## config.mk

```make
export PLATFORM = asap7
export DESIGN_NAME = main
export DESIGN_NICKNAME = d
export VERILOG_FILES = /design/src/rtl/main_pkg.sv /design/src/rtl/main_debounce.sv /design/src/rtl/main.sv
export SDC_FILE = /design/constraint.sdc
export NUM_CORES = 1
export LEC_CHECK = 0
export BUFFER_PORTS_ARGS = -buffer_cell BUFx2_ASAP7_75t_R
export CORE_ASPECT_RATIO = 1.4
export CORE_UTILIZATION = 45
export CORNER = BC
export CTS_CLUSTER_SIZE = 25
export DETAILED_ROUTE_END_ITERATION = 10
export GPL_TIMING_DRIVEN = 0
export SLEW_MARGIN = 5
export SYNTH_ARGS = -nofsm -noshare
export SYNTH_HDL_FRONTEND = slang
export SYNTH_SLANG_ARGS = --single-unit
```

## constraint.sdc

```tcl
# times in ps, capacitances in fF
create_clock -name clk -period 720 [get_ports clk]
set_clock_uncertainty 20 [all_clocks]
set_input_delay 108 -clock clk [delete_from_list [all_inputs] [get_ports clk]]
set_output_delay 108 -clock clk [all_outputs]
set_load 2 [all_outputs]
```

## src/rtl/main_pkg.sv

```systemverilog
// rtl/main_pkg.sv - shared types and constants for the switch-driven multiplier board block
// Purpose: FSM state type, operand width and active-low seven-segment patterns.
// Segment patterns are active-low with bit0=a .. bit6=g.
package main_pkg;

  localparam int OPERAND_W = 8;

  typedef enum logic [1:0] {
    ST_IDLE = 2'd0,
    ST_LOAD = 2'd1,
    ST_RUN  = 2'd2,
    ST_DONE = 2'd3
  } state_e;

  localparam logic [6:0] SEG_0     = 7'h40;
  localparam logic [6:0] SEG_1     = 7'h79;
  localparam logic [6:0] SEG_2     = 7'h24;
  localparam logic [6:0] SEG_3     = 7'h30;
  localparam logic [6:0] SEG_4     = 7'h19;
  localparam logic [6:0] SEG_5     = 7'h12;
  localparam logic [6:0] SEG_6     = 7'h02;
  localparam logic [6:0] SEG_7     = 7'h78;
  localparam logic [6:0] SEG_8     = 7'h00;
  localparam logic [6:0] SEG_9     = 7'h10;
  localparam logic [6:0] SEG_BLANK = 7'h7F;
  localparam logic [6:0] SEG_MINUS = 7'h3F;

endpackage

```

## src/rtl/main_debounce.sv

```systemverilog
// rtl/main_debounce.sv - button synchronizer and debouncer with press pulse
// Ports:
//   clk, rst_n : clock, asynchronous active-low reset
//   btn_in     : raw asynchronous button level
//   level      : accepted (debounced) level
//   press      : one-cycle pulse on an accepted 0->1 change, aligned with level rising
module main_debounce #(
  parameter int unsigned DEBOUNCE_CYCLES = 1000000
) (
  input  logic clk,
  input  logic rst_n,
  input  logic btn_in,
  output logic level,
  output logic press
);

  localparam int CW = $clog2(DEBOUNCE_CYCLES + 1);

  logic          sync1_q, sync2_q;
  logic          level_q, level_d;
  logic          press_q, press_d;
  logic [CW-1:0] cnt_q, cnt_d;

  // The counter only runs while the synchronized input disagrees with the
  // accepted level; any agreeing cycle restarts the stability window.
  always_comb begin
    level_d = level_q;
    press_d = 1'b0;
    cnt_d   = '0;
    if (sync2_q != level_q) begin
      if (cnt_q == CW'(DEBOUNCE_CYCLES - 1)) begin
        level_d = sync2_q;
        press_d = sync2_q;
      end else begin
        cnt_d = cnt_q + 1'b1;
      end
    end
  end

  always_ff @(posedge clk or negedge rst_n) begin
    if (!rst_n) begin
      sync1_q <= 1'b0;
      sync2_q <= 1'b0;
      level_q <= 1'b0;
      press_q <= 1'b0;
      cnt_q   <= '0;
    end else begin
      sync1_q <= btn_in;
      sync2_q <= sync1_q;
      level_q <= level_d;
      press_q <= press_d;
      cnt_q   <= cnt_d;
    end
  end

  assign level = level_q;
  assign press = press_q;

endmodule

```

## src/rtl/main.sv

```systemverilog
// rtl/main.sv - signed 8x8 shift-add multiplier with debounced buttons and 7-segment display
// Ports:
//   clk, rst_n          : clock, asynchronous active-low reset
//   num1, num2          : two's complement operands from switches
//   *_btn               : raw start / clear / scroll-right / scroll-left buttons
//   segments, anodes    : active-low multiplexed 4-digit display drive
//   done                : product valid
//   *_led               : debounced button levels
//   load, dir, en       : debug strobes (operand load, last scroll direction, iterating)
module main
  import main_pkg::*;
#(
  parameter int unsigned DEBOUNCE_CYCLES = 1000000,
  parameter int unsigned REFRESH_BITS    = 18
) (
  input  logic                 clk,
  input  logic                 rst_n,
  input  logic [OPERAND_W-1:0] num1,
  input  logic [OPERAND_W-1:0] num2,
  input  logic                 start_btn,
  input  logic                 rst_btn,
  input  logic                 shift_right_btn,
  input  logic                 shift_left_btn,
  output logic [6:0]           segments,
  output logic [3:0]           anodes,
  output logic                 done,
  output logic                 sh_right_led,
  output logic                 sh_left_led,
  output logic                 rst_led,
  output logic                 start_led,
  output logic                 load,
  output logic                 dir,
  output logic                 en
);

  logic start_press, clr_press, right_press, left_press;

  main_debounce #(.DEBOUNCE_CYCLES(DEBOUNCE_CYCLES)) u_db_start (
    .clk(clk), .rst_n(rst_n), .btn_in(start_btn), .level(start_led), .press(start_press));
  main_debounce #(.DEBOUNCE_CYCLES(DEBOUNCE_CYCLES)) u_db_clr (
    .clk(clk), .rst_n(rst_n), .btn_in(rst_btn), .level(rst_led), .press(clr_press));
  main_debounce #(.DEBOUNCE_CYCLES(DEBOUNCE_CYCLES)) u_db_right (
    .clk(clk), .rst_n(rst_n), .btn_in(shift_right_btn), .level(sh_right_led), .press(right_press));
  main_debounce #(.DEBOUNCE_CYCLES(DEBOUNCE_CYCLES)) u_db_left (
    .clk(clk), .rst_n(rst_n), .btn_in(shift_left_btn), .level(sh_left_led), .press(left_press));

  // |-128| = 128 still fits in 8 unsigned bits.
  function automatic logic [OPERAND_W-1:0] mag(input logic [OPERAND_W-1:0] v);
    return v[OPERAND_W-1] ? (~v + 1'b1) : v;
  endfunction

  function automatic logic [19:0] to_bcd(input logic [14:0] bin);
    logic [34:0] sh;
    sh = {20'd0, bin};
    for (int i = 0; i < 15; i++) begin
      for (int d = 0; d < 5; d++) begin
        if (sh[15+4*d +: 4] >= 4'd5) sh[15+4*d +: 4] = sh[15+4*d +: 4] + 4'd3;
      end
      sh = sh << 1;
    end
    return sh[34:15];
  endfunction

  function automatic logic [6:0] seg7(input logic [3:0] d);
    case (d)
      4'd0:    return SEG_0;
      4'd1:    return SEG_1;
      4'd2:    return SEG_2;
      4'd3:    return SEG_3;
      4'd4:    return SEG_4;
      4'd5:    return SEG_5;
      4'd6:    return SEG_6;
      4'd7:    return SEG_7;
      4'd8:    return SEG_8;
      4'd9:    return SEG_9;
      default: return SEG_BLANK;
    endcase
  endfunction

  function automatic logic [3:0] pick(input logic [19:0] bcd, input logic [2:0] pos);
    case (pos)
      3'd0:    return bcd[3:0];
      3'd1:    return bcd[7:4];
      3'd2:    return bcd[11:8];
      3'd3:    return bcd[15:12];
      3'd4:    return bcd[19:16];
      default: return 4'd0;
    endcase
  endfunction

  state_e                  state_q, state_d;
  logic [OPERAND_W-1:0]    mcand_q, mcand_d, mplier_q, mplier_d;
  logic [14:0]             acc_q, acc_d, acc_next, product_q, product_d;
  logic [2:0]              count_q, count_d;
  logic                    sign_q, sign_d, done_q, done_d, load_q, load_d, en_q, en_d;
  logic                    dir_q, dir_d;
  logic [1:0]              idx_q, idx_d;
  logic [REFRESH_BITS-1:0] refresh_q, refresh_d;

  always_comb begin
    state_d   = state_q;
    mcand_d   = mcand_q;
    mplier_d  = mplier_q;
    acc_d     = acc_q;
    count_d   = count_q;
    product_d = product_q;
    sign_d    = sign_q;
    done_d    = done_q;
    load_d    = 1'b0;
    en_d      = en_q;
    dir_d     = dir_q;
    idx_d     = idx_q;
    refresh_d = refresh_q + 1'b1;
    acc_next  = mplier_q[0] ? acc_q + (15'(mcand_q) << count_q) : acc_q;

    case (state_q)
      ST_IDLE, ST_DONE: begin
        if (start_press) begin
          state_d = ST_LOAD;
          load_d  = 1'b1;
          done_d  = 1'b0;
        end
      end
      ST_LOAD: begin
        mcand_d  = mag(num1);
        mplier_d = mag(num2);
        sign_d   = num1[OPERAND_W-1] ^ num2[OPERAND_W-1];
        acc_d    = '0;
        count_d  = '0;
        done_d   = 1'b0;
        en_d     = 1'b1;
        state_d  = ST_RUN;
      end
      default: begin
        acc_d    = acc_next;
        mplier_d = mplier_q >> 1;
        count_d  = count_q + 1'b1;
        if (count_q == 3'd7) begin
          state_d   = ST_DONE;
          en_d      = 1'b0;
          done_d    = 1'b1;
          product_d = acc_next;
        end
      end
    endcase

    if (left_press && !right_press) begin
      dir_d = 1'b1;
      if (idx_q != 2'd2) idx_d = idx_q + 1'b1;
    end else if (right_press && !left_press) begin
      dir_d = 1'b0;
      if (idx_q != 2'd0) idx_d = idx_q - 1'b1;
    end

    // Clear overrides any start or scroll request in the same cycle.
    if (clr_press) begin
      state_d   = ST_IDLE;
      product_d = '0;
      sign_d    = 1'b0;
      done_d    = 1'b0;
      load_d    = 1'b0;
      en_d      = 1'b0;
      idx_d     = '0;
    end
  end

  always_ff @(posedge clk or negedge rst_n) begin
    if (!rst_n) begin
      state_q   <= ST_IDLE;
      mcand_q   <= '0;
      mplier_q  <= '0;
      acc_q     <= '0;
      count_q   <= '0;
      product_q <= '0;
      sign_q    <= 1'b0;
      done_q    <= 1'b0;
      load_q    <= 1'b0;
      en_q      <= 1'b0;
      dir_q     <= 1'b0;
      idx_q     <= '0;
      refresh_q <= '0;
    end else begin
      state_q   <= state_d;
      mcand_q   <= mcand_d;
      mplier_q  <= mplier_d;
      acc_q     <= acc_d;
      count_q   <= count_d;
      product_q <= product_d;
      sign_q    <= sign_d;
      done_q    <= done_d;
      load_q    <= load_d;
      en_q      <= en_d;
      dir_q     <= dir_d;
      idx_q     <= idx_d;
      refresh_q <= refresh_d;
    end
  end

  logic [19:0] bcd;
  logic [1:0]  sel;

  always_comb begin
    bcd = to_bcd(product_q);
    sel = refresh_q[REFRESH_BITS-1 -: 2];
    case (sel)
      2'd0: begin anodes = 4'b1110; segments = seg7(pick(bcd, {1'b0, idx_q})); end
      2'd1: begin anodes = 4'b1101; segments = seg7(pick(bcd, {1'b0, idx_q} + 3'd1)); end
      2'd2: begin anodes = 4'b1011; segments = seg7(pick(bcd, {1'b0, idx_q} + 3'd2)); end
      default: begin
        anodes   = 4'b0111;
        segments = (sign_q && product_q != '0) ? SEG_MINUS : SEG_BLANK;
      end
    endcase
  end

  assign done = done_q;
  assign load = load_q;
  assign en   = en_q;
  assign dir  = dir_q;

endmodule

```

## asap7_excerpts/config.mk

```make
# Some lines of asap7/config.mk
# The design's config.mk overrides what is set with ?=.
export DONT_USE_CELLS          = *x1p*_ASAP7* *xp*_ASAP7*
export DONT_USE_CELLS          += SDF* ICG*
export PLACE_DENSITY ?= 0.60
export MIN_ROUTING_LAYER       ?= M2
export MIN_CLK_ROUTING_LAYER   ?= M4
export MAX_ROUTING_LAYER       ?= M7
```

## asap7_excerpts/tech.lef

```lef
# Some lines of asap7/lef/asap7_tech_1x_201209.lef
LAYER M2
  TYPE ROUTING ;
  DIRECTION HORIZONTAL ;
  WIDTH 0.018 ;
  PITCH 0.045 0.036 ;
END M2
LAYER M3
  TYPE ROUTING ;
  DIRECTION VERTICAL ;
  PITCH 0.036 ;
  WIDTH 0.018 ;
END M3
LAYER M4
  TYPE ROUTING ;
  DIRECTION HORIZONTAL ;
  PITCH 0.048 ;
  WIDTH 0.024 ;
END M4
LAYER M5
  TYPE ROUTING ;
  DIRECTION VERTICAL ;
  PITCH 0.048 ;
  WIDTH 0.024 ;
END M5
LAYER M6
  TYPE ROUTING ;
  DIRECTION HORIZONTAL ;
  PITCH 0.064 ;
  WIDTH 0.032 ;
END M6
LAYER M7
  TYPE ROUTING ;
  DIRECTION VERTICAL ;
  PITCH 0.064 ;
  WIDTH 0.032 ;
  TYPE ROUTING ;
  DIRECTION VERTICAL ;
END M7
# Some lines of asap7/lef/asap7sc7p5t_28_R_1x_220121a.lef
SITE asap7sc7p5t
  CLASS CORE ;
  SIZE 0.054 BY 0.270 ;
END asap7sc7p5t
```

## asap7_excerpts/setRC.tcl

```tcl
# Some lines of asap7/setRC.tcl
# Resistance in kohm and capacitance in fF, per um of wire. Final timing uses extracted values instead.
set_layer_rc -layer M2 -resistance 4.62311E-02 -capacitance 1.84542E-01
set_layer_rc -layer M3 -resistance 3.63251E-02 -capacitance 1.53955E-01
set_layer_rc -layer M4 -resistance 2.03083E-02 -capacitance 1.89434E-01
set_layer_rc -layer M5 -resistance 1.93005E-02 -capacitance 1.71593E-01
set_layer_rc -layer M6 -resistance 1.18619E-02 -capacitance 1.76146E-01
set_layer_rc -layer M7 -resistance 1.25311E-02 -capacitance 1.47030E-01
set_wire_rc -signal -resistance 3.23151E-02 -capacitance 1.73323E-01
set_wire_rc -clock -resistance 5.13971E-02 -capacitance 1.44549E-01
```

## asap7_excerpts/cells.lib

```liberty
/* Excerpt of the cell library that the flow read, with its values unchanged. Cells: for some kinds
   of gate, the type with the most instances after synthesis of run 1. It also covers part of the
   worst setup path after layout of run 1. Some of that path's arcs have their delay table, in full.
   The other tables are samples, cut to their first index points. Units and nominal conditions, the
   same in each file, are given once. Other cells, attributes and tables are omitted. */
/* asap7/lib/NLDM/asap7sc7p5t_INVBUF_RVT_FF_nldm_220122.lib.gz */
library (asap7sc7p5t_INVBUF_RVT_FF_nldm_211120) {
  delay_model : table_lookup;
  capacitive_load_unit (1,ff);
  leakage_power_unit : "1pW";
  time_unit : "1ps";
  voltage_unit : "1V";
  nom_temperature : 0;
  nom_voltage : 0.77;
  operating_conditions (PVT_0P77V_0C) {
    process : 1;
    temperature : 0;
    voltage : 0.77;
  }
  lu_table_template (delay_template_7x7_x1) {
    variable_1 : input_net_transition;
    variable_2 : total_output_net_capacitance;
  }
  cell (BUFx3_ASAP7_75t_R) {
    area : 0.08748;
    pin (Y) {
      direction : output;
      function : "A";
      max_capacitance : 92.16;
      timing () {
        related_pin : "A";
        timing_sense : positive_unate;
        timing_type : combinational;
        cell_fall (delay_template_7x7_x1) {
          index_1 ("5, 10, 20, 40, 80, 160, 320");
          index_2 ("1.44, 2.88, 5.76, 11.52, 23.04, 46.08, 92.16");
          values ( \
            "12.1753, 13.7857, 16.5021, 21.2998, 30.376, 48.2728, 83.9723", \
            "13.7892, 15.4008, 18.1104, 22.91, 31.9999, 49.9048, 85.5989", \
            "16.8735, 18.4813, 21.196, 26.0084, 35.091, 52.977, 88.6855", \
            "21.4569, 23.1935, 26.0286, 30.9357, 40.0614, 57.9568, 93.6266", \
            "27.9178, 29.7985, 32.795, 37.8172, 47.0131, 64.9496, 100.498", \
            "36.7644, 38.8452, 42.1467, 47.4446, 56.6964, 74.5096, 110.114", \
            "49.6091, 51.953, 55.6697, 61.3955, 71.0156, 88.8578, 124.479" \
          );
        }
      }
    }
    pin (A) {
      direction : input;
      capacitance : 0.693513;
    }
  }
}
/* asap7/lib/NLDM/asap7sc7p5t_SIMPLE_RVT_FF_nldm_211120.lib.gz */
library (asap7sc7p5t_SIMPLE_RVT_FF_nldm_250407) {
  lu_table_template (delay_template_7x7) {
    variable_1 : input_net_transition;
    variable_2 : total_output_net_capacitance;
  }
  power_lut_template (power_template_7x7) {
    variable_1 : input_transition_time;
    variable_2 : total_output_net_capacitance;
  }
  cell (AND3x1_ASAP7_75t_R) {
    area : 0.08748;
    cell_leakage_power : 64.4823;
    leakage_power () {
      value : 64.4823;
    }
    pin (Y) {
      direction : output;
      function : "(A * B * C)";
      max_capacitance : 46.08;
      timing () {
        related_pin : "B";
        timing_sense : positive_unate;
        timing_type : combinational;
        cell_fall (delay_template_7x7) {
          index_1 ("5, 10, 20, 40, 80, 160, 320");
          index_2 ("0.72, 1.44, 2.88, 5.76, 11.52, 23.04, 46.08");
          values ( \
            "10.8454, 12.7687, 16.2732, 23.0114, 36.3537, 62.9726, 116.187", \
            "12.4947, 14.4225, 17.9346, 24.6822, 38.0235, 64.6579, 117.846", \
            "15.1641, 17.1399, 20.6945, 27.4595, 40.8074, 67.4398, 120.656", \
            "18.8253, 20.8739, 24.4796, 31.3095, 44.6898, 71.3303, 124.556", \
            "23.7961, 25.9827, 29.6995, 36.5348, 49.9516, 76.6441, 129.84", \
            "30.5051, 32.9509, 36.8865, 43.797, 57.201, 83.882, 137.18", \
            "39.6131, 42.4419, 46.8065, 54.0405, 67.4472, 94.164, 147.423" \
          );
        }
      }
    }
    pin (A) {
      direction : input;
      capacitance : 0.653322;
    }
    pin (B) {
      direction : input;
      capacitance : 0.612447;
    }
    pin (C) {
      direction : input;
      capacitance : 0.645417;
    }
  }
  cell (NAND2x1_ASAP7_75t_R) {
    area : 0.08748;
    cell_leakage_power : 73.0228;
    leakage_power () {
      value : 73.0228;
    }
    pin (Y) {
      direction : output;
      function : "(!A) + (!B)";
      max_capacitance : 46.08;
      internal_power () {
        related_pin : "B";
        rise_power (power_template_7x7) {
          index_1 ("5, 10");
          index_2 ("0.72, 1.44");
          values ( \
            "0.258992, 0.283162", \
            "0.236216, 0.257186" \
          );
        }
      }
    }
    pin (A) {
      direction : input;
      capacitance : 1.07898;
    }
    pin (B) {
      direction : input;
      capacitance : 1.08055;
    }
  }
  cell (OR2x6_ASAP7_75t_R) {
    area : 0.17496;
    pin (Y) {
      direction : output;
      function : "(A) + (B)";
      max_capacitance : 184.32;
      timing () {
        related_pin : "B";
        timing_sense : positive_unate;
        timing_type : combinational;
        cell_fall (delay_template_7x7) {
          index_1 ("5, 10, 20, 40, 80, 160, 320");
          index_2 ("2.88, 5.76, 11.52, 23.04, 46.08, 92.16, 184.32");
          values ( \
            "18.3755, 20.3946, 23.6763, 29.1725, 38.9046, 57.3727, 93.8161", \
            "19.5842, 21.6025, 24.8864, 30.3842, 40.1195, 58.591, 95.0375", \
            "21.9088, 23.9224, 27.1993, 32.7001, 42.4409, 60.9143, 97.3651", \
            "25.7401, 27.8116, 31.1491, 36.7153, 46.5087, 64.9737, 101.429", \
            "31.3391, 33.5084, 36.9886, 42.6791, 52.6359, 71.1958, 107.623", \
            "39.3928, 41.703, 45.4085, 51.3458, 61.4558, 80.0468, 116.536", \
            "50.9314, 53.4639, 57.5182, 63.8777, 74.4057, 93.2621, 129.676" \
          );
        }
      }
    }
    pin (A) {
      direction : input;
      capacitance : 1.11296;
    }
    pin (B) {
      direction : input;
      capacitance : 1.10821;
    }
  }
}
/* asap7/lib/NLDM/asap7sc7p5t_SEQ_RVT_FF_nldm_220123.lib */
library (asap7sc7p5t_SEQ_RVT_FF_nldm_220123) {
  power_lut_template (passive_power_template_7x1) {
    variable_1 : input_transition_time;
  }
  cell (DFFASRHQNx1_ASAP7_75t_R) {
    area : 0.37908;
    leakage_power () {
      value : 190.671;
    }
    pin (QN) {
      direction : output;
      function : "IQN";
      max_capacitance : 46.08;
    }
    pin (CLK) {
      direction : input;
      capacitance : 0.503152;
      internal_power () {
        when : "(!D * !RESETN * !SETN * !QN)";
        rise_power (passive_power_template_7x1) {
          index_1 ("5, 10, 20");
          values ( \
            "0.3345, 0.32966, 0.324972" \
          );
        }
      }
    }
    pin (D) {
      direction : input;
      capacitance : 0.623429;
    }
    pin (RESETN) {
      direction : input;
      capacitance : 0.802909;
    }
    pin (SETN) {
      direction : input;
      capacitance : 1.16446;
    }
    ff (IQN,IQNN) {
      clear : "!SETN";
      clocked_on : "CLK";
      next_state : "!D";
      preset : "!RESETN";
    }
  }
}
```

# Cells and area after synthesis of run 1, for the excerpt's cell types
synth_cells_by_type:
  columns: ["lib_cell", "n", "total_area_um2"]
  rows:
  - ["DFFASRHQNx1", 172, 65.202]
  - ["NAND2x1", 139, 12.160]
  - ["AND3x1", 130, 11.372]
  - ["BUFx3", 11, 0.962]
  - ["types not in the excerpt (48)", 1076, 112.237]
  - ["all cells", 1528, 201.933]

# Worst setup path after layout of run 1, arc by arc
# Loads are pin plus wire capacitance. Wire resistance can move a delay away from a plain table lookup.
layout_path_start:
  path_type: "register -> output"
  launch_clk_at_ps: 62.4
layout_arcs:
  columns: ["lib_cell", "arc", "edge_in_out", "input_wire_delay_ps", "input_transition_ps", "fanout", "output_load_fF", "cell_delay_ps"]
  rows:
  - ["DFFASRHQNx1", "CLK->QN", "rise->rise", 0.0, 10.9, 3, 3.64, 50.5]
  - ["BUFx3", "A->Y", "rise->rise", 0.3, 32.5, 1, 2.38, 19.1]
  - ["NAND2x2", "B->Y", "rise->fall", 0.2, 8.9, 2, 2.53, 7.4]
  - ["OR3x1", "C->Y", "fall->fall", 0.1, 9.7, 2, 1.30, 22.6]
  - ["OA211x2", "B->Y", "fall->fall", 0.1, 11.5, 1, 0.58, 25.9]
  - ["AO32x1", "B2->Y", "fall->fall", 0.0, 9.0, 2, 2.67, 27.9]
  - ["BUFx6f", "A->Y", "fall->fall", 0.2, 18.3, 5, 5.48, 17.0]
  - ["AND5x2", "D->Y", "fall->fall", 1.2, 9.5, 3, 3.36, 23.9]
  - ["AO21x2", "B->Y", "fall->fall", 0.5, 13.4, 3, 2.86, 22.4]
  - ["OR4x1", "C->Y", "fall->fall", 0.3, 12.2, 3, 2.98, 33.9]
  - ["OA221x2", "B2->Y", "fall->fall", 0.5, 22.4, 2, 1.62, 28.1]
  - ["OA21x2", "B->Y", "fall->fall", 0.2, 10.5, 2, 1.96, 15.0]
  - ["OAI21x1", "A2->Y", "fall->rise", 0.2, 9.7, 4, 3.97, 17.0]
  - ["XNOR2x2", "B->Y", "rise->fall", 0.3, 28.8, 2, 1.36, 28.6]
  - ["OA211x2", "C->Y", "fall->fall", 0.1, 8.6, 1, 1.20, 27.7]
  - ["OA31x2", "A3->Y", "fall->fall", 0.1, 10.4, 4, 4.07, 21.9]
  - ["BUFx6f", "A->Y", "fall->fall", 0.3, 17.2, 6, 4.81, 16.5]
  - ["AO21x1", "B->Y", "fall->fall", 0.5, 8.3, 3, 2.47, 20.5]
  - ["AND3x1", "B->Y", "fall->fall", 0.2, 15.9, 2, 1.38, 15.8]
  - ["OR4x1", "B->Y", "fall->fall", 0.1, 9.5, 2, 1.79, 28.5]
  - ["OA211x2", "B->Y", "fall->fall", 0.3, 16.2, 3, 4.85, 34.9]
  - ["OR2x6", "B->Y", "fall->fall", 0.2, 20.7, 5, 5.15, 23.3]
  - ["XNOR2x2", "B->Y", "fall->fall", 1.1, 11.2, 1, 0.88, 18.9]
  - ["AO222x2", "C1->Y", "fall->fall", 0.1, 7.1, 1, 0.73, 27.2]
  - ["BUFx3", "A->Y", "fall->fall", 0.1, 9.3, 1, 2.34, 14.5]
layout_capture:
  arrival_ps: 659.0
  required_time_ps: 592.0
  setup_slack_ps: -67.0

==> results.cfg, run 1 <==
[routing]
drcViolationCount = 0
vias = 15100
drt_iter0_drc = 358
routedWlPerCell_microns = 2.07
vias_per_cell = 7.45
ant_nets = 0
routed_wirelength_microns = 4190
dr.pass1.iters = 4

[clock_network]
worstSkewPairLatency_ps = 64
cts_max_path_buffers = 2
htreeDepth = 4
cts-root-buf = BUFx8
clock-sinks = 172
cts_tree = built
holdBufCountCts = 0
cts_buffers = 17
cts.clk_slew.worst_paths_ps = 11

[floorplan]
core_area_sq_um = 444
die_area_sq_um = 539
rows = 92
boundaryPins = 41
die_h_microns = 27.1
initial_core_util_pct = 45.5
chipWidth_microns = 19.9

[critical_path]
r2r_start = count_q[0]
worstSetupStartpoint = product_q[12]
cp-start-kind = register
cp.arrival_ps = 659
cp-end-kind = primary output
cp_max_fo = 6
crit_required_ps = 592
critPathKind = reg2out

[synth]
synth.largest_area_cell = DFFASRHQNx1
seq_area_frac_synth_pct = 32.3
syn_inst = 1528
synth_top_area_share_pct = 32.3
synthDistinctLibCells = 52
synth.area.top_cells = DFFASRHQNx1, NAND2x1, AND3x1, OA21x2, OR3x1
ys_warn_count = 1
ys_ff_latch = 172
synth_ff_type = DFFASRHQNx1
synth_area_sq_um = 202
async_reset_ff_share_pct = 100
avgSynthCellArea_sq_um = 0.132

[finish]
drive_gt1_share_pct = 36.1
final_util_pct = 53.0
finalNonFillerCells = 2023
fill_cells = 2412
layout_common_cells = DFFASRHQNx1, TIEHIx1, NAND2x1, AND3x1, INVx1
area_delta_synth_final_pct = 16.5
nNetsFinal = 1855
n_antenna_cell = 0
fin_area_sq_um = 235

[placement]
placed_cells = 1924
placed_cell_area_sq_um = 218
io_buffers = 39
dpl.hpwl_microns = 3130
routabilityCongestion = 0.571

[pwr]
leakage_uw = 0.155
powerDensity_mw_per_mm2 = 2860
irDropWorstVdd_mv = 2.48
total_power_uw = 673

[hold_path]
min_from = u_db_right.sync1_q
hp-class = reg2reg

[job]
cap_viol_max_count = 0

[sta]
worst_pin_slew_ps = 134
drv_slew = 0
rsz0062_at_grt = yes
relSlewSlack_pct = 58.1
min_period_ps = 787
finalCritPeriodShare_pct = 109
fin_ws_ps = -67.0
hold_viol = 0
finalSetupViolCount = 7
fmax_mhz = 1270

[status]
status = finished with violations
violations = negative setup slack

[global_routing]
grt_max_degree = 70
overflow = 0
grt_pass1_wl_microns = 6790
grt_pass1_vias = 13900
grtUsageTotal_pct = 9.50
Yosys cell counts (37+ instances only):
cell type / count
BUFx2: 62
NOR2x1: 39
OAI21x1: 52
XNOR2x2: 41
AND2x2: 83
OA211x2: 60
AO21x1: 88
AND3x1: 130
DFFASRHQNx1: 172
INVx1: 106
OR3x1: 94
OA21x2: 86
OR2x2: 63
XOR2x2: 37
NAND2x1: 139
metrics by stage:
step	TNS, ps	worst slack, ps	hold slack (ps)
2_1_floorplan	0	9.29	10.8
3_3_place_gp	-267	-41.4	11.2
3_5_place_dp	-285	-44.0	11.2
4_1_cts	-448	-71.0	8.33
5_1_grt	-544	-81.3	10.3
6_report	-441	-67.0	8.58
worst max-delay path: stages, from the launching register on:
cell	delay, ps
DFFASRHQNx1	51
BUFx3	19
NAND2x2	7
OR3x1	23
OA211x2	26
AO32x1	28
BUFx6f	17
AND5x2	24
AO21x2	22
OR4x1	34
OA221x2	28
OA21x2	15
OAI21x1	17
XNOR2x2	29
OA211x2	28
OA31x2	22
BUFx6f	16
AO21x1	21
AND3x1	16
OR4x1	28
OA211x2	35
OR2x6	23
XNOR2x2	19
AO222x2	27
BUFx3	14
cell type report:
cell class	instances	area, sq um	share of cell area, %
well taps	184	5.37	2.28
tie cells	172	7.52	3.20
repair buffers	109	9.67	4.11
flip-flops and latches	172	65.2	27.7
multi-input cells	1170	127	54.2
clock buffers	18	5.54	2.36
inverters	107	4.72	2.01
plain buffers	77	6.77	2.88
clock inverters	14	3.00	1.28
metal layers:
metal / share of wire [%] / vias to the layer above / wire (microns) / GRT usage (%)
M3: 57 / 575 / 2410 / 22.1
M7: 0 / - / 0 / 0.0311
M2: 36 / 8567 / 1500 / 20.0
M4: 5.0 / 47 / 210 / 1.58
M5: 1.7 / 0 / 73 / 1.90
M1: - / 5873 / - / -
M6: 0 / 0 / 0 / 0.0118
cell families after synthesis:
family          Yosys count  share of synthesized area, %
other cells               1                        0.0217
xor+xnor                 81                          6.45
compound gates          428                          25.1
buf+inv                 188                          5.56
simple gates            630                          28.5
flops                   172                          32.3
fa+ha+maj                28                          2.07
worst paths after layout:
path | to | slack, ps | depth (start not counted)
max | segments[1] | -67 | 24
max reg2reg | acc_q[13] | 134 | 24
min reg2reg | u_db_right.sync2_q | 9 | 1
max in group asynchronous | u_db_right.cnt_q[15] | 509 | 3
min in group asynchronous | u_db_start.sync1_q | 30 | 1
min | u_db_right.sync2_q | 9 | 1
sequential cells by signal, summed over array words and instances (netlist names), 2 cells and up:
register and flops:
u_db_clr.cnt_q 20, u_db_left.cnt_q 20, u_db_right.cnt_q 20, u_db_start.cnt_q 20
refresh_q 18, acc_q 15, product_q 15, mcand_q 8
mplier_q 8, count_q 3, idx_q 2, state_q 2
repair_timing:
action / in CTS / in global routing
setup buffers: 52 / 14
endpoints found under the setup margin: 7 / 7
cloned: 5 / 0
pin swaps: 59 / 44
gates resized for setup: 52 / 9
where the power goes:
group	total (uW)	switching [uW]	leakage, uW	internal, uW
sequential	211	3.00	0.0175	208
combinational	37.9	24.5	0.130	13.3
clock	424	184	0.00697	240
Note: power is estimated with default switching activity, not from simulation.
==> inputs of run 2 (changes only) <==
Settings changed: SETUP_SLACK_MARGIN from default to 50.0.
==> run 2 against run 1 <==
Against the previous run:
- the flow still finishes with violations (negative setup slack)
- critical endpoint is now segments[3]
- register-to-register slack worse by 3 ps
- routed wire length down 0.62%
- worst setup slack worse by 0.95 ps
- via count down 1.2%
- clock-buffer cell count stayed put
- first-iteration DRC count decreased by 8.7%
- highest routed layer unchanged
- largest power group unchanged
- non-clock buffer count down 7
- final cell count decreased by 0.35%
- sequential cell count unchanged
- core utilization decreased by 0.16 points
- combinational power hardly changed
==> results.cfg, run 2 (same netlist as run 1, synthesis figures left out) <==
[sta]
drv_slew = 0
worst_pin_slew_ps = 123
finalCritPeriodShare_pct = 109
fmax_mhz = 1270
min_period_ps = 788
relSlewSlack_pct = 61.6
fin_ws_ps = -67.9
setup_tns_ps = -459
hold_viol = 0
rsz0062_at_grt = yes
finalSetupViolCount = 7

[hold_path]
hp-class = reg2reg
min_from = u_db_right.sync1_q
whs_path_depth = 1

[global_routing]
grtUsageTotal_pct = 9.36
grt_max_degree = 70
overflow = 0
grt_pass1_vias = 13800
grt_pass1_wl_microns = 6660

[routing]
m3_length_microns = 2410
routedWlPerCell_microns = 2.06
vias_per_cell = 7.38
ant_nets = 0
vias = 14900
drcViolationCount = 0
wl_m4_microns = 190
drt_iter0_drc = 327
routed_wirelength_microns = 4160
dr.pass1.iters = 4
drt-m2-wl_microns = 1490

[placement]
dpl.hpwl_microns = 3130
placed_cell_area_sq_um = 219
io_buffers = 39
routabilityCongestion = 0.570

[clock_network]
cts_tree = built
cts_max_path_buffers = 2
holdBufCountCts = 0
worstSkewPairLatency_ps = 64
cts_buffers = 17
htreeDepth = 4
clock-sinks = 172
cts.clk_slew.worst_paths_ps = 11
cts-root-buf = BUFx8

[critical_path]
critPathKind = reg2out
crit_required_ps = 592
cp-end-kind = primary output
rrSetupSlack_ps = 131
cp_max_fo = 6
slowest_delay_ps = 51
cp-start-kind = register
cp.arrival_ps = 660
r2r_cells = 24
cp_slowest_cell = DFFASRHQNx1
r2r_start = count_q[0]
worstSetupStartpoint = product_q[13]

[floorplan]
initial_core_util_pct = 45.5
die_h_microns = 27.1
boundaryPins = 41
die_area_sq_um = 539
core_area_sq_um = 444
rows = 92
chipWidth_microns = 19.9

[job]
cap_viol_max_count = 0

[status]
violations = negative setup slack
status = finished with violations

[pwr]
leakage_uw = 0.153
powerDensity_mw_per_mm2 = 2880
irDropWorstVdd_mv = 2.11

[finish]
layout_common_cells = DFFASRHQNx1, TIEHIx1, NAND2x1, AND3x1, INVx1
fin_area_sq_um = 234
drive_gt1_share_pct = 35.6
nNetsFinal = 1848
n_antenna_cell = 0
fill_cells = 2420
area_delta_synth_final_pct = 16.1
-- run 2: power by group --
part | switching [uW] | internal, uW | total, uW
Combinational | 24.4 | 13.3 | 37.9
Clock | 185 | 240 | 425
Sequential | 3.00 | 208 | 211
-- run 2: path summary, 6_finish.rpt --
kind,endpoint
max,segments[3]
min,u_db_right.sync2_q
max reg2reg,acc_q[13]
min reg2reg,u_db_right.sync2_q
max in group asynchronous,u_db_right.cnt_q[7]
min in group asynchronous,u_db_start.sync1_q
-- run 2: layout make-up --
| cell class | instances | area, sq um | share of cell area, % |
|---|---|---|---|
| plain buffers | 81 | 7.09 | 3.02 |
| clock buffers | 18 | 5.54 | 2.36 |
| clock inverters | 14 | 3.43 | 1.46 |
| inverters | 107 | 4.71 | 2.01 |
| multi-input cells | 1170 | 127 | 54.2 |
| flip-flops and latches | 172 | 65.2 | 27.8 |
| well taps | 184 | 5.37 | 2.29 |
| tie cells | 172 | 7.52 | 3.21 |
| repair buffers | 98 | 8.62 | 3.67 |
-- run 2: layer usage --
layer | global-route usage, % | vias up | share of wire (%)
M1 | - | 5860 | -
M2 | 19.2 | 8439 | 36
M3 | 22.2 | 534 | 58
M4 | 1.52 | 49 | 4.6
M5 | 1.99 | 0 | 1.7
M6 | 0 | 0 | 0
M7 | 0 | - | 0
-- run 2: through the flow --
stage               util (%)  hold WS, ps  instances  worst slack (ps)  total power [uW]
floorplan                  -         10.8       1699              12.8               240
global placement        49.1         11.2       1922             -37.9               253
detailed placement      49.2         11.7       1924             -40.2               254
CTS                     52.5         7.82       2007             -70.7               682
global route            52.8         8.89       2016             -85.1               695
finish                  52.8         7.97       2016             -67.9               675
-- run 2: repair_timing --
item                       in CTS  in global routing
pin swaps                      34                 20
gates cloned                    5                  1
setup endpoints to repair       7                  7
resized for setup              30                 12
setup buffers                  46                  8
-- run 2: critical path, delay by kind of cell, from the launching register on --
kind,cells,cell delay [ps]
AO/OA/AOI/OAI,12,254
flip-flops,1,51
buffers and inverters,5,82
AND/OR/NAND/NOR,9,204
==> inputs of run 3 (changes only) <==
Settings changed: BUFFER_PORTS_ARGS -buffer_cell BUFx2_ASAP7_75t_R to -buffer_cell BUFx4_ASAP7_75t_R.
==> run 3 against run 2 <==
Against the previous run:
- the flow still finishes with violations (negative setup slack)
- core utilization is 1.1 points higher
- critical endpoint is now segments[1]
- die area did not move
- cell area is 2.1% higher
- largest cell class unchanged
- clock-buffer cell count up 1
==> results.cfg, run 3 (same netlist as run 1, synthesis figures left out) <==
[floorplan]
chipWidth_microns = 19.9
initial_core_util_pct = 45.5
rows = 92
boundaryPins = 41
die_h_microns = 27.1
die_area_sq_um = 539
core_area_sq_um = 444

[global_routing]
grt_pass1_vias = 13900
overflow = 0
grt_max_degree = 57
grt_pass1_wl_microns = 6720
grtUsageTotal_pct = 9.38

[routing]
dr.pass1.iters = 4
drt-m2-wl_microns = 1510
wl_m4_microns = 185
ant_nets = 0
m3_length_microns = 2390
routed_wirelength_microns = 4160
vias = 15000
drt_iter0_drc = 388
drcViolationCount = 0
vias_per_cell = 7.37
routedWlPerCell_microns = 2.03

[critical_path]
slowest_delay_ps = 43
crit_top_cell = BUFx6f
rrSetupSlack_ps = 131
r2r_start = count_q[0]
timing.critical_path.to = segments[1]
cp-end-kind = primary output
cp.arrival_ps = 662
r2r_cells = 24
crit_family = compound AO/OA/AOI/OAI gates
worstSetupStartpoint = product_q[14]
cp_max_fo = 8
cp-start-kind = register
path_buf_inv = 7
path_depth = 26
cp_slowest_cell = OR5x1
crit_required_ps = 592
critPathKind = reg2out
timing.rr.end = product_q[14]

[sta]
fin_hold_ws_ps = 10.8
setup_tns_ps = -453
fin_ws_ps = -70.2
finalSetupViolCount = 7
fmax_mhz = 1270
min_period_ps = 790
worst_pin_slew_ps = 107
relSlewSlack_pct = 66.5
finalCritPeriodShare_pct = 110
drv_slew = 0
rsz0062_at_grt = yes
hold_viol = 0

[finish]
layout_common_cells = DFFASRHQNx1, TIEHIx1, NAND2x1, AND3x1, INVx1
drive_gt1_share_pct = 37.0
area_delta_synth_final_pct = 18.6
final_util_pct = 53.9
nNetsFinal = 1875
n_antenna_cell = 0

[clock_network]
cts.clk_slew.worst_paths_ps = 13
clock-sinks = 172
htreeDepth = 4
cts_tree = built
cts_max_path_buffers = 2
cts_buffers = 17
cts-root-buf = BUFx8
worstSkewPairLatency_ps = 63

[placement]
routabilityCongestion = 0.585
dpl.hpwl_microns = 3130
io_buffers = 39

[pwr]
total_power_uw = 681
leakage_uw = 0.162
powerDensity_mw_per_mm2 = 2850
irDropWorstVdd_mv = 2.36

[status]
status = finished with violations
violations = negative setup slack

[job]
cap_viol_max_count = 0

[hold_path]
hp-class = reg2reg
run 3: cell count changes in the layout (fill, tap and decap cells not counted), sizes merged:
cell,previous run,this run
BUF,197,227
CKINVDC,9,7
AND2,87,86
INV,112,113
NAND2,142,141
run 3: what timing repair did:
item / in CTS / in global routing
setup endpoints to repair: 7 / 7
setup buffers: 52 / 32
gates cloned: 2 / 0
hold buffers: 0 / 0
hold endpoints to repair: 0 / 0
gates resized for setup: 42 / 19
pin swaps: 56 / 39
run 3: how the worst min path moves through the flow:
| stage | start | end | slack, ps | cells past startpoint |
|---|---|---|---|---|
| floorplan | u_db_clr.sync1_q | u_db_clr.sync2_q | 11 | 1 |
| finish | u_db_left.sync1_q | u_db_left.sync2_q | 11 | 1 |
| detailed placement | u_db_left.sync1_q | u_db_left.sync2_q | 11 | 1 |
| CTS | u_db_right.sync1_q | u_db_right.sync2_q | 11 | 1 |
| global route | u_db_left.sync1_q | u_db_left.sync2_q | 12 | 1 |
| global placement | u_db_left.sync1_q | u_db_left.sync2_q | 11 | 1 |
run 3: metrics by stage:
stage	worst slack, ps	cells	cell area [sq um]
CTS	-75.8	2011	236
global route	-84.1	2043	239
finish	-70.2	2043	239
detailed placement	-45.8	1925	220
floorplan	12.8	1699	210
global placement	-43.1	1922	219
run 3: layout make-up:
cell class                      instances  area [sq um]
Buffer                                 81          7.13
Clock buffer                           19          5.77
Clock inverter                         13          2.92
Fill cell                            2485           205
Inverter                              107          4.74
Multi-Input combinational cell       1168           127
Sequential cell                       172          65.2
Tap cell                              184          5.37
Tie cell                              172          7.52
Timing Repair Buffer                  127          13.6
run 3: power breakdown:
| group | leakage [uW] | total, uW | switching (uW) | internal, uW |
|---|---|---|---|---|
| Clock | 0.00714 | 430 | 182 | 248 |
| Combinational | 0.137 | 40.1 | 24.6 | 15.3 |
| Sequential | 0.0175 | 211 | 2.97 | 208 |
| Total | 0.162 | 681 | 210 | 472 |
run 3: routing by layer:
layer / track usage, % / vias up / share of wire (%)
M4: 1.49 / 57 / 4.5
M2: 19.7 / 8555 / 36
M7: 0 / - / 0
M6: 0 / 0 / 0
M5: 1.97 / 0 / 1.9
M3: 21.9 / 525 / 57
M1: - / 5912 / -
